--- src/rtl/dds_seq_pkg.sv ---
// Shared types and helpers for the DDS preset sequencer: FSM states, config field
// selectors and the wrapping preset step.
package dds_seq_pkg;

  typedef enum logic [1:0] {
    StIdle,
    StLoad,
    StReq
  } state_e;

  localparam logic [1:0] SelFrq  = 2'd0;
  localparam logic [1:0] SelPh   = 2'd1;
  localparam logic [1:0] SelAmp  = 2'd2;
  localparam logic [1:0] SelNone = 2'd3;

  function automatic int unsigned wrap_step(int unsigned idx, logic up, int unsigned depth);
    if (up) begin
      return (idx >= depth - 32'd1) ? 32'd0 : idx + 32'd1;
    end
    return (idx == 32'd0) ? depth - 32'd1 : idx - 32'd1;
  endfunction

endpackage

--- src/rtl/dds_preset_bank.sv ---
// Preset table: NUM_PRESETS x NUM_CH frequency/phase/amplitude registers with a
// single config write port and a combinational read of one whole preset.
module dds_preset_bank
  import dds_seq_pkg::*;
#(
  parameter int unsigned NUM_CH      = 4,
  parameter int unsigned NUM_PRESETS = 3,
  parameter int unsigned FRQ_W       = 32,
  parameter int unsigned PH_W        = 16,
  parameter int unsigned AMP_W       = 24,
  localparam int unsigned IDX_W      = $clog2(NUM_PRESETS),
  localparam int unsigned CH_W       = (NUM_CH > 1) ? $clog2(NUM_CH) : 1
) (
  input  logic                      clk,
  input  logic                      rst,
  input  logic                      cfg_we_i,
  input  logic [IDX_W-1:0]          cfg_preset_i,
  input  logic [CH_W-1:0]           cfg_ch_i,
  input  logic [1:0]                cfg_sel_i,
  input  logic [31:0]               cfg_data_i,
  input  logic [IDX_W-1:0]          rd_idx_i,
  output logic                      wr_ok_o,
  output logic [NUM_CH*FRQ_W-1:0]   rd_frq_o,
  output logic [NUM_CH*PH_W-1:0]    rd_ph_o,
  output logic [NUM_CH*AMP_W-1:0]   rd_amp_o
);

  logic [FRQ_W-1:0] frq_q [NUM_PRESETS][NUM_CH];
  logic [FRQ_W-1:0] frq_d [NUM_PRESETS][NUM_CH];
  logic [PH_W-1:0]  ph_q  [NUM_PRESETS][NUM_CH];
  logic [PH_W-1:0]  ph_d  [NUM_PRESETS][NUM_CH];
  logic [AMP_W-1:0] amp_q [NUM_PRESETS][NUM_CH];
  logic [AMP_W-1:0] amp_d [NUM_PRESETS][NUM_CH];

  // Out-of-range indices and the unused selector drop the write entirely.
  assign wr_ok_o = cfg_we_i && (32'(cfg_preset_i) < NUM_PRESETS) &&
                   (32'(cfg_ch_i) < NUM_CH) && (cfg_sel_i != SelNone);

  always_comb begin
    frq_d = frq_q;
    ph_d  = ph_q;
    amp_d = amp_q;
    for (int unsigned p = 0; p < NUM_PRESETS; p++) begin
      for (int unsigned c = 0; c < NUM_CH; c++) begin
        if (wr_ok_o && (32'(cfg_preset_i) == p) && (32'(cfg_ch_i) == c)) begin
          unique case (cfg_sel_i)
            SelFrq:  frq_d[p][c] = FRQ_W'(cfg_data_i);
            SelPh:   ph_d[p][c]  = PH_W'(cfg_data_i);
            SelAmp:  amp_d[p][c] = AMP_W'(cfg_data_i);
            default: ;
          endcase
        end
      end
    end
  end

  always_comb begin
    rd_frq_o = '0;
    rd_ph_o  = '0;
    rd_amp_o = '0;
    for (int unsigned p = 0; p < NUM_PRESETS; p++) begin
      if (32'(rd_idx_i) == p) begin
        for (int unsigned c = 0; c < NUM_CH; c++) begin
          rd_frq_o[c*FRQ_W +: FRQ_W] = frq_q[p][c];
          rd_ph_o[c*PH_W +: PH_W]    = ph_q[p][c];
          rd_amp_o[c*AMP_W +: AMP_W] = amp_q[p][c];
        end
      end
    end
  end

  always_ff @(posedge clk) begin
    if (rst) begin
      for (int unsigned p = 0; p < NUM_PRESETS; p++) begin
        for (int unsigned c = 0; c < NUM_CH; c++) begin
          frq_q[p][c] <= '0;
          ph_q[p][c]  <= '0;
          amp_q[p][c] <= '0;
        end
      end
    end else begin
      frq_q <= frq_d;
      ph_q  <= ph_d;
      amp_q <= amp_d;
    end
  end

endmodule

--- src/rtl/dds_preset_sequencer.sv ---
// Steps through the preset table on key pulses or the auto-dwell timer and hands each
// selected preset to the DDS driver over a valid/ready update handshake.
module dds_preset_sequencer
  import dds_seq_pkg::*;
#(
  parameter int unsigned NUM_CH      = 4,
  parameter int unsigned NUM_PRESETS = 3,
  parameter int unsigned FRQ_W       = 32,
  parameter int unsigned PH_W        = 16,
  parameter int unsigned AMP_W       = 24,
  parameter int unsigned DWELL_W     = 24,
  localparam int unsigned IDX_W      = $clog2(NUM_PRESETS),
  localparam int unsigned CH_W       = (NUM_CH > 1) ? $clog2(NUM_CH) : 1
) (
  input  logic                      clk,
  input  logic                      rst,
  input  logic                      key_next,
  input  logic                      key_prev,
  input  logic                      auto_en,
  input  logic [DWELL_W-1:0]        dwell,
  input  logic                      cfg_we,
  input  logic [IDX_W-1:0]          cfg_preset,
  input  logic [CH_W-1:0]           cfg_ch,
  input  logic [1:0]                cfg_sel,
  input  logic [31:0]               cfg_data,
  output logic [NUM_CH*FRQ_W-1:0]   frq_o,
  output logic [NUM_CH*PH_W-1:0]    ph_o,
  output logic [NUM_CH*AMP_W-1:0]   amp_o,
  output logic                      upd_valid,
  input  logic                      upd_ready,
  output logic [IDX_W-1:0]          idx_o
);

  state_e                    state_q, state_d;
  logic [IDX_W-1:0]          target_q, target_d;
  logic [IDX_W-1:0]          idx_q, idx_d;
  logic                      step_pend_q, step_pend_d;
  logic                      cfg_pend_q, cfg_pend_d;
  logic [DWELL_W-1:0]        cnt_q, cnt_d;
  logic                      settled_q, settled_d;
  logic                      upd_valid_q, upd_valid_d;
  logic [NUM_CH*FRQ_W-1:0]   frq_q, frq_d;
  logic [NUM_CH*PH_W-1:0]    ph_q, ph_d;
  logic [NUM_CH*AMP_W-1:0]   amp_q, amp_d;

  logic                      wr_ok;
  logic [NUM_CH*FRQ_W-1:0]   rd_frq;
  logic [NUM_CH*PH_W-1:0]    rd_ph;
  logic [NUM_CH*AMP_W-1:0]   rd_amp;

  dds_preset_bank #(
    .NUM_CH      (NUM_CH),
    .NUM_PRESETS (NUM_PRESETS),
    .FRQ_W       (FRQ_W),
    .PH_W        (PH_W),
    .AMP_W       (AMP_W)
  ) u_bank (
    .clk          (clk),
    .rst          (rst),
    .cfg_we_i     (cfg_we),
    .cfg_preset_i (cfg_preset),
    .cfg_ch_i     (cfg_ch),
    .cfg_sel_i    (cfg_sel),
    .cfg_data_i   (cfg_data),
    .rd_idx_i     (target_q),
    .wr_ok_o      (wr_ok),
    .rd_frq_o     (rd_frq),
    .rd_ph_o      (rd_ph),
    .rd_amp_o     (rd_amp)
  );

  logic key_ev, auto_run, auto_ev, step_ev, step_up, handshake, cfg_hit;
  logic [IDX_W-1:0] step_tgt;

  // The first IDLE cycle after a handshake is a return cycle and does not count as dwell.
  assign auto_run  = (state_q == StIdle) && settled_q && auto_en && (dwell != '0);
  assign key_ev    = key_next ^ key_prev;
  assign auto_ev   = auto_run && !(key_next || key_prev) && (cnt_q >= dwell - DWELL_W'(1));
  assign step_ev   = key_ev || auto_ev;
  assign step_up   = key_ev ? key_next : 1'b1;
  assign step_tgt  = IDX_W'(wrap_step(32'(target_q), step_up, NUM_PRESETS));
  assign handshake = upd_valid_q && upd_ready;
  // During LOAD the preset being captured is target_q, which idx_o is about to take.
  assign cfg_hit   = wr_ok && (cfg_preset == ((state_q == StLoad) ? target_q : idx_q));

  always_comb begin
    state_d     = state_q;
    idx_d       = idx_q;
    step_pend_d = step_pend_q;
    cfg_pend_d  = cfg_pend_q;
    upd_valid_d = upd_valid_q;
    frq_d       = frq_q;
    ph_d        = ph_q;
    amp_d       = amp_q;
    target_d    = step_ev ? step_tgt : target_q;

    unique case (state_q)
      StIdle: begin
        step_pend_d = 1'b0;
        cfg_pend_d  = 1'b0;
        if (step_ev || cfg_hit || step_pend_q || cfg_pend_q) begin
          state_d = StLoad;
        end
      end
      StLoad: begin
        frq_d       = rd_frq;
        ph_d        = rd_ph;
        amp_d       = rd_amp;
        idx_d       = target_q;
        upd_valid_d = 1'b1;
        step_pend_d = (target_d != target_q);
        cfg_pend_d  = cfg_hit;
        state_d     = StReq;
      end
      StReq: begin
        step_pend_d = (target_d != idx_q);
        cfg_pend_d  = cfg_pend_q || cfg_hit;
        if (handshake) begin
          upd_valid_d = 1'b0;
          state_d     = (step_pend_d || cfg_pend_d) ? StLoad : StIdle;
        end
      end
      default: state_d = StIdle;
    endcase

    settled_d = (state_q == StIdle);
    cnt_d     = (auto_run && (state_d == StIdle)) ? cnt_q + DWELL_W'(1) : '0;
  end

  always_ff @(posedge clk) begin
    if (rst) begin
      state_q     <= StIdle;
      target_q    <= '0;
      idx_q       <= '0;
      step_pend_q <= 1'b0;
      cfg_pend_q  <= 1'b0;
      cnt_q       <= '0;
      settled_q   <= 1'b1;
      upd_valid_q <= 1'b0;
      frq_q       <= '0;
      ph_q        <= '0;
      amp_q       <= '0;
    end else begin
      state_q     <= state_d;
      target_q    <= target_d;
      idx_q       <= idx_d;
      step_pend_q <= step_pend_d;
      cfg_pend_q  <= cfg_pend_d;
      cnt_q       <= cnt_d;
      settled_q   <= settled_d;
      upd_valid_q <= upd_valid_d;
      frq_q       <= frq_d;
      ph_q        <= ph_d;
      amp_q       <= amp_d;
    end
  end

  assign frq_o     = frq_q;
  assign ph_o      = ph_q;
  assign amp_o     = amp_q;
  assign upd_valid = upd_valid_q;
  assign idx_o     = idx_q;

endmodule
--- config.mk ---
export PLATFORM = asap7
export DESIGN_NAME = dds_preset_sequencer
export DESIGN_NICKNAME = d
export VERILOG_FILES = /design/src/rtl/dds_seq_pkg.sv /design/src/rtl/dds_preset_bank.sv /design/src/rtl/dds_preset_sequencer.sv
export SDC_FILE = /design/constraint.sdc
export NUM_CORES = 2
export LEC_CHECK = 0
export BUFFER_PORTS_ARGS = -buffer_cell BUFx2_ASAP7_75t_R
export CORE_UTILIZATION = 50
export CORNER = TC
export CTS_BUF_LIST = BUFx16f_ASAP7_75t_R
export DETAILED_ROUTE_END_ITERATION = 8
export PLACE_DENSITY = 0.84
export SYNTH_ARGS = -nofsm -noshare
export SYNTH_HDL_FRONTEND = slang
export SYNTH_SLANG_ARGS = --single-unit
--- constraint.sdc ---
# times in ps, capacitances in fF
create_clock -name clk -period 508 [get_ports clk]
set_clock_uncertainty 15 [all_clocks]
set_input_delay 25.4 -clock clk [delete_from_list [all_inputs] [get_ports clk]]
set_output_delay 25.4 -clock clk [all_outputs]
set_load 1 [all_outputs]
==> Word-level counts from Yosys, hierarchy flattened <==
Cells that the tools add are included.
{ "word_totals": {"regBits": 1186, "input_bits": 69, "wordCells": 177} }
{ "classes": {"add_sub_neg": 4, "order_cmp": 3, "eq_ne": 16, "muxes": 25, "bitwise_logic": 2, "reduce_logical": 80} }
{ "op_table": {"columns": ["cell", "n"], "rows": [
  ["$mux W128", 3],
  ["$mux W96", 3],
  ["$mux W64", 3],
  ["$reduce_and A2 Y1", 37],
  ["$logic_and A1 B1 Y1", 25],
  ["$add A24 B1 Y24 const B", 1],
  ["$ge A24 B24 Y1", 1],
  ["$reduce_bool A24 Y1", 1],
  ["$sub A24 B1 Y24 const B", 1],
  ["$mux W2", 8],
  ["$eq A2 B2 Y1 const B", 6],
  ["$logic_not A2 Y1", 6],
  ["$eq A2 B1 Y1 const B", 5],
  ["$logic_or A1 B1 Y1", 7],
  ["$pmux W1 S3", 2],
  ["$pmux W2 S3", 1],
  ["$mux W1", 4],
  ["$ne A2 B2 Y1", 2],
  ["$ne A2 B2 Y1 const B", 2],
  ["$reduce_bool A3 Y1", 1],
  ["$add A2 B1 Y2 const B", 1],
  ["$eq A2 B2 Y1", 1],
  ["$ge A2 B2 Y1 const B", 1],
  ["$lt A2 B2 Y1 const B", 1],
  ["other kinds (7)", 7]
]} }

==> Longest topological paths before layout <==
{ "logic_depth": {"ltp_word": 17, "depth_mapped": 15} }

==> Hierarchy <==
Synthesis repeated with hierarchy kept, for this count alone.
{ "unflattened": {"hier_cells": 6054, "area_unflattened_um2": 793.414} }
{ "modules_own_cells": {"columns": ["module", "instances", "cells_each", "area_per_inst_um2", "seq_area_each_um2"], "rows": [
  ["dds_preset_bank", 1, 4387, 582.063, 251.942],
  ["dds_preset_sequencer", 1, 1667, 211.352, 93.895]
]} }

==> Worst setup path after synthesis <==
OpenSTA, ideal clock, no wires.
{ "synth_path": {"kind": "reg-to-reg", "from": "register cnt_q[1]", "to": "register cnt_q[23]", "t_arrival_ps": 523.8, "path_slack_ps": -51.0, "stages_incl_launch_ff": 12, "path_buffers": 0, "period_less_slack_ps": 559.0, "cell_sequence": "DFFHQNx1 > OR5x1 > OR3x1 > OR5x1 > OR5x1 > OR3x1 > OR3x1 > OR3x1 > OR3x1 > XOR2x2 > AND2x2 > OA211x2"} }
{ "synth_via": {"elab_chain_cells": 13, "word_cells_on_any_way": 18, "cone_classes": "1 x add/sub; 1 x order compare; 1 x eq/ne; 5 x mux; 1 x bitwise; 9 x reduce/logical"} }
{ "synth_lines": {"columns": ["item", "line_no", "text"], "rows": [
  ["start, declared", "dds_preset_sequencer.sv:39", "logic [DWELL_W-1:0] cnt_q, cnt_d;"],
  ["start signal, assigned", "dds_preset_sequencer.sv:149", "cnt_q <= cnt_d;"],
  ["$ge A24 B24 Y1", "dds_preset_sequencer.sv:78", "assign auto_ev = auto_run && !(key_next || key_prev) && (cnt_q >= dwell - DWELL_W'(1));"],
  ["$logic_and A1 B1 Y1", "dds_preset_sequencer.sv:78", null],
  ["$logic_or A1 B1 Y1", "dds_preset_sequencer.sv:79", "assign step_ev = key_ev || auto_ev;"],
  ["$mux W2", "dds_preset_sequencer.sv:95", "target_d = step_ev ? step_tgt : target_q;"],
  ["$ne A2 B2 Y1", "dds_preset_sequencer.sv:116", "step_pend_d = (target_d != idx_q);"],
  ["$logic_or A1 B1 Y1", "dds_preset_sequencer.sv:120", "state_d = (step_pend_d || cfg_pend_d) ? StLoad : StIdle;"],
  ["$mux W1", "dds_preset_sequencer.sv:120", null],
  ["$mux W2", "dds_preset_sequencer.sv:118", "if (handshake) begin"],
  ["$pmux W2 S3", "dds_preset_sequencer.sv:97", "unique case (state_q)"],
  ["$logic_not A2 Y1", "dds_preset_sequencer.sv:127", "cnt_d = (auto_run && (state_d == StIdle)) ? cnt_q + DWELL_W'(1) : '0;"],
  ["$logic_and A1 B1 Y1", "dds_preset_sequencer.sv:127", null],
  ["$not A1 Y1 (no line)", null, null],
  ["$reduce_or A2 Y1 (no line)", null, null]
]} }
Parallel ways exist; a longest one is shown, timed or not.
A chain may end at the register's enable or synchronous reset.

==> Worst setup path after layout <==
{ "layout_path": {"from": "register target_q[0]", "to": "register amp_q[1] (netlist: amp_o[1])"} }
{ "layout_via": {"elab_chain_cells": 4, "word_cells_on_any_way": 6, "cone_classes": "2 x eq/ne; 3 x mux; 1 x reduce/logical"} }
{ "layout_lines": {"columns": ["item", "line_no", "text"], "rows": [
  ["start, declared", "dds_preset_sequencer.sv:35", "logic [IDX_W-1:0] target_q, target_d;"],
  ["start signal, assigned", "dds_preset_sequencer.sv:145", "target_q <= target_d;"],
  ["$logic_not A2 Y1", "dds_preset_bank.sv:62", "if (32'(rd_idx_i) == p) begin"],
  ["$mux W96 (2 in series)", "dds_preset_bank.sv:62", null],
  ["$mux W96 (*)", "dds_preset_bank.sv:62", null],
  ["end signal, assigned", "dds_preset_sequencer.sv:154", "amp_q <= amp_d;"],
  ["end, declared", "dds_preset_sequencer.sv:44", "logic [NUM_CH*AMP_W-1:0] amp_q, amp_d;"]
]} }
Mark *: on every way between the ends. The rest lies on a longest branch, timed or not.

==> summary.md <==
| Metric | Value |
|---|---|
| CTS tree | built |
| FF-to-FF path depth | 5 |
| Share of post-route cells with drive strength above 1 | 0.358 |
| Routability-driven placement congestion ratio | ~0.56 |
| Hold slack final | approximately 9.1 ps |
| Worst-path fanout max | 138 |
| Worst-skew pair later-pin latency | between 90 and 100 ps |
| Residual DRC count | 0 |
| Overflow after GRT | 0 |
| Initial drt markers | 1997 |
| Mapped Area | between 700 and 800 um2 |
| Period utilization | 0.987 |
| Worst Setup SP | target_q[0] |
| WL M3 | roughly 9100 um |
| RSZ-0062 raised after global routing | false |
| Clk pin slew, worst setup/hold paths | 19 ps |
| Starting Density | 0.505 |
| Hold Crit Start | cfg_data[26] |
| TritonCTS Sinks | 1186 |
| Reg2reg start | target_q[0] |
| Area Overhead vs Synth | 4.59% |
| Core ar. | 0.00156 mm2 |
| Synth Warn # | 1 |
| Via-to-Cell Ratio | 8.70 |
| Crit path time final | ~500 ps |
| # rows | approximately 150 |
| Top_reg_cell synth | DFFHQNx1 |
| TritonRoute pass-1 iters | 6 |
| Total die area | 0.00174 mm2 |
| Startpoint types | flop |
| Leak | approximately 810 nW |
| Setup TNS | 0 ps |
| H-tree depth | 2 |
| Routed length on M2 | 6470 um |
| M4 wire length | 2810 um |
| Slew Viols, Final | 130 |
| PwrDens | 8720 mW/mm2 |
| Top Ports | 360 |
| Power Total | 7.21 mW |
| Kind of critical path | reg2reg |
| Final hold vios | 0 |
| FFs w/ async S/R, synth | 0 |
| Post-synth top area cell | DFFHQNx1 |
| Peak supply drop | 4.64 mV |
| Nets@finish | 6306 |
| Synth Register Bits | ~1200 |
| Distinct cells, synth | 35 |
| ANT cells | 0 |
| Detail Route Antenna Nets | 0 |
| Final setup fails | 0 |
| Die height | 41.8 um |
| Fillers | 7356 |
| TritonCTS Buffers | 61 |
| Synth Instances | 6259 |
| Max cap viols | 0 |
| Highest clock rate | 1990 MHz |
| Via count | 57900 |
| Hold Path Class | in2reg |
| Worst-Margin Slew | 353 ps |
| Synth top area cells | DFFHQNx1 (44%), OA211x2 (22%), NAND2x1 (9.7%) |
| WL per Instance | roughly 2.8 um |
| Total GRT Usage | 0.123 |
| Dpl hpwl | between 10000 and 15000 um |
| Syn Nets | 6328 |
| Pin count of the biggest net entering global routing | 173 |
| Setup slack after layout | approximately 6.5 ps |
| Hold depth | 4 |
| Clock Tree Buf Depth | 3 |
| Root buffer cell | BUFx16f |
| Arrival time at the worst endpoint | 567 ps |
| Crit. End Element | flop |
| Rel. slew slack | -0.104 |
| Status | finished with violations |
| Worst slack, placed | -25.1 ps |
| Aggregate routed wire length | 18700 um |
| Vias in the first global route | 49600 |
| Synth top area share | 0.438 |
| Failing checks | max-slew violations |
| First-pass GRT wire length | 28100 um |
| Post-synthesis area per instance | 0.126 um2 |
| Port bufs | 359 |
| Sequential share of the synthesized area | 0.438 |
| FF-to-FF setup slack | approximately 6.5 ps |
| WP data required | 574 ps |
| Die width | ~42 um |
-- layout by cell type, fill, tap and decap left out, types with 3 or more instances in the layout --
cell type	synthesis	routed
BUFx6f	0	38
OR5x1	8	8
INVx5	0	3
OA31x2	5	5
OA22x2	4	4
OA211x2	1470	1470
AND3x1	315	315
OAI21x1	13	13
OA21x2	18	18
XOR2x2	9	9
DFFHQNx1	1186	1184
OR2x2	16	16
BUFx3	2	115
BUFx10	0	4
XNOR2x2	19	19
NAND2x1	877	877
AO21x1	340	338
INVx3	0	4
INVx1	887	895
AND2x2	19	19
AOI21x1	8	8
AO21x2	1	3
NOR2x1	19	19
INVx2	0	21
NOR3x1	4	4
OR4x1	22	22
AND4x1	12	12
BUFx16f	0	68
OR3x1	325	325
MAJx2	4	4
AO221x1	4	4
BUFx2	657	415
-- report_power, final --
group	switching, mW	internal [mW]	leakage [nW]
Sequential	0.0800	3.26	261
Clock	0.996	0.954	38.5
Combinational	1.04	0.884	508
Total	2.11	5.10	808
-- critical path, stage by stage (launching register included) --
cell and delay [ps]:
DFFHQNx3 77, BUFx10 36, BUFx10 56, OA211x2 91
OR3x1 38, OA211x2 41
-- per-layer routing --
layer  GRT usage  vias up  share of wire
M1             -    21400              -
M7             0        -              0
M2         0.305    31300           0.35
M5        0.0161        6          0.019
M3         0.248     4897           0.48
M4        0.0312      368           0.15
M6             0        0        0.00059
-- final timing paths --
path	end
max reg2reg	amp_o[1]
min	u_bank.frq_q[314]
max	amp_o[1]
min reg2reg	amp_o[45]
-- through the flow --
step	area (um2)	util	std cells
final	827	0.528	6653
after global routing	827	0.528	6653
after CTS	826	0.528	6652
after detailed placement	796	0.509	6483
after global placement	796	0.509	6483
after floorplan	791	-	6259
-- cells by family after synthesis --
group,count (synthesis),synth area share
buffers and inverters,1546,0.110
flip-flops,1186,0.438
adder cells (fa/ha/maj),4,0.000664
XOR/XNOR,28,0.00568
AO/OA/AOI/OAI,1875,0.265
AND/OR/NAND/NOR,1620,0.181
-- final cells by class --
type,count,area (um2),area share
clock inverter,45,4.13,0.00499
timing repair buffer,574,47.5,0.0575
multi-input combinational,3527,358,0.433
clock buffer,68,21.8,0.0264
inverter,887,38.9,0.0470
sequential,1186,346,0.418
tap,366,10.7,0.0129
-- state kept, by name (all words and copies together) (netlist names) --
name / count
u_bank.amp_q: 288
u_bank.frq_q: 384
step_pend_q: 1
u_bank.ph_q: 192
amp_o: 96
settled_q: 1
cnt_q: 24
frq_o: 128
upd_valid: 1
cfg_pend_q: 1
ph_o: 64
idx_o: 2
target_q: 2
state_q: 2
-- synth_stat cells, types with 2 or more instances --
cell and number:
AND2x2 19, AND3x1 315, AND4x1 12, AO211x2 2
AO21x1 340, AO221x1 4, AO222x2 2, AO22x1 2
AOI211x1 2, AOI21x1 8, BUFx2 657, BUFx3 2
DFFHQNx1 1186, INVx1 887, MAJx2 4, NAND2x1 877
NAND3x1 2, NOR2x1 19, NOR3x1 4, OA211x2 1470
OA21x2 18, OA22x2 4, OA31x2 5, OAI21x1 13
OAI22x1 2, OR2x2 16, OR3x1 325, OR4x1 22
OR5x1 8, XNOR2x2 19, XOR2x2 9
-- what timing repair did --
action	CTS	global route
endpoints found under the hold margin	267	0
setup buffers	0	0
gates resized for setup	0	0
hold buffers	56	0
(Power assumes the default switching activity.)
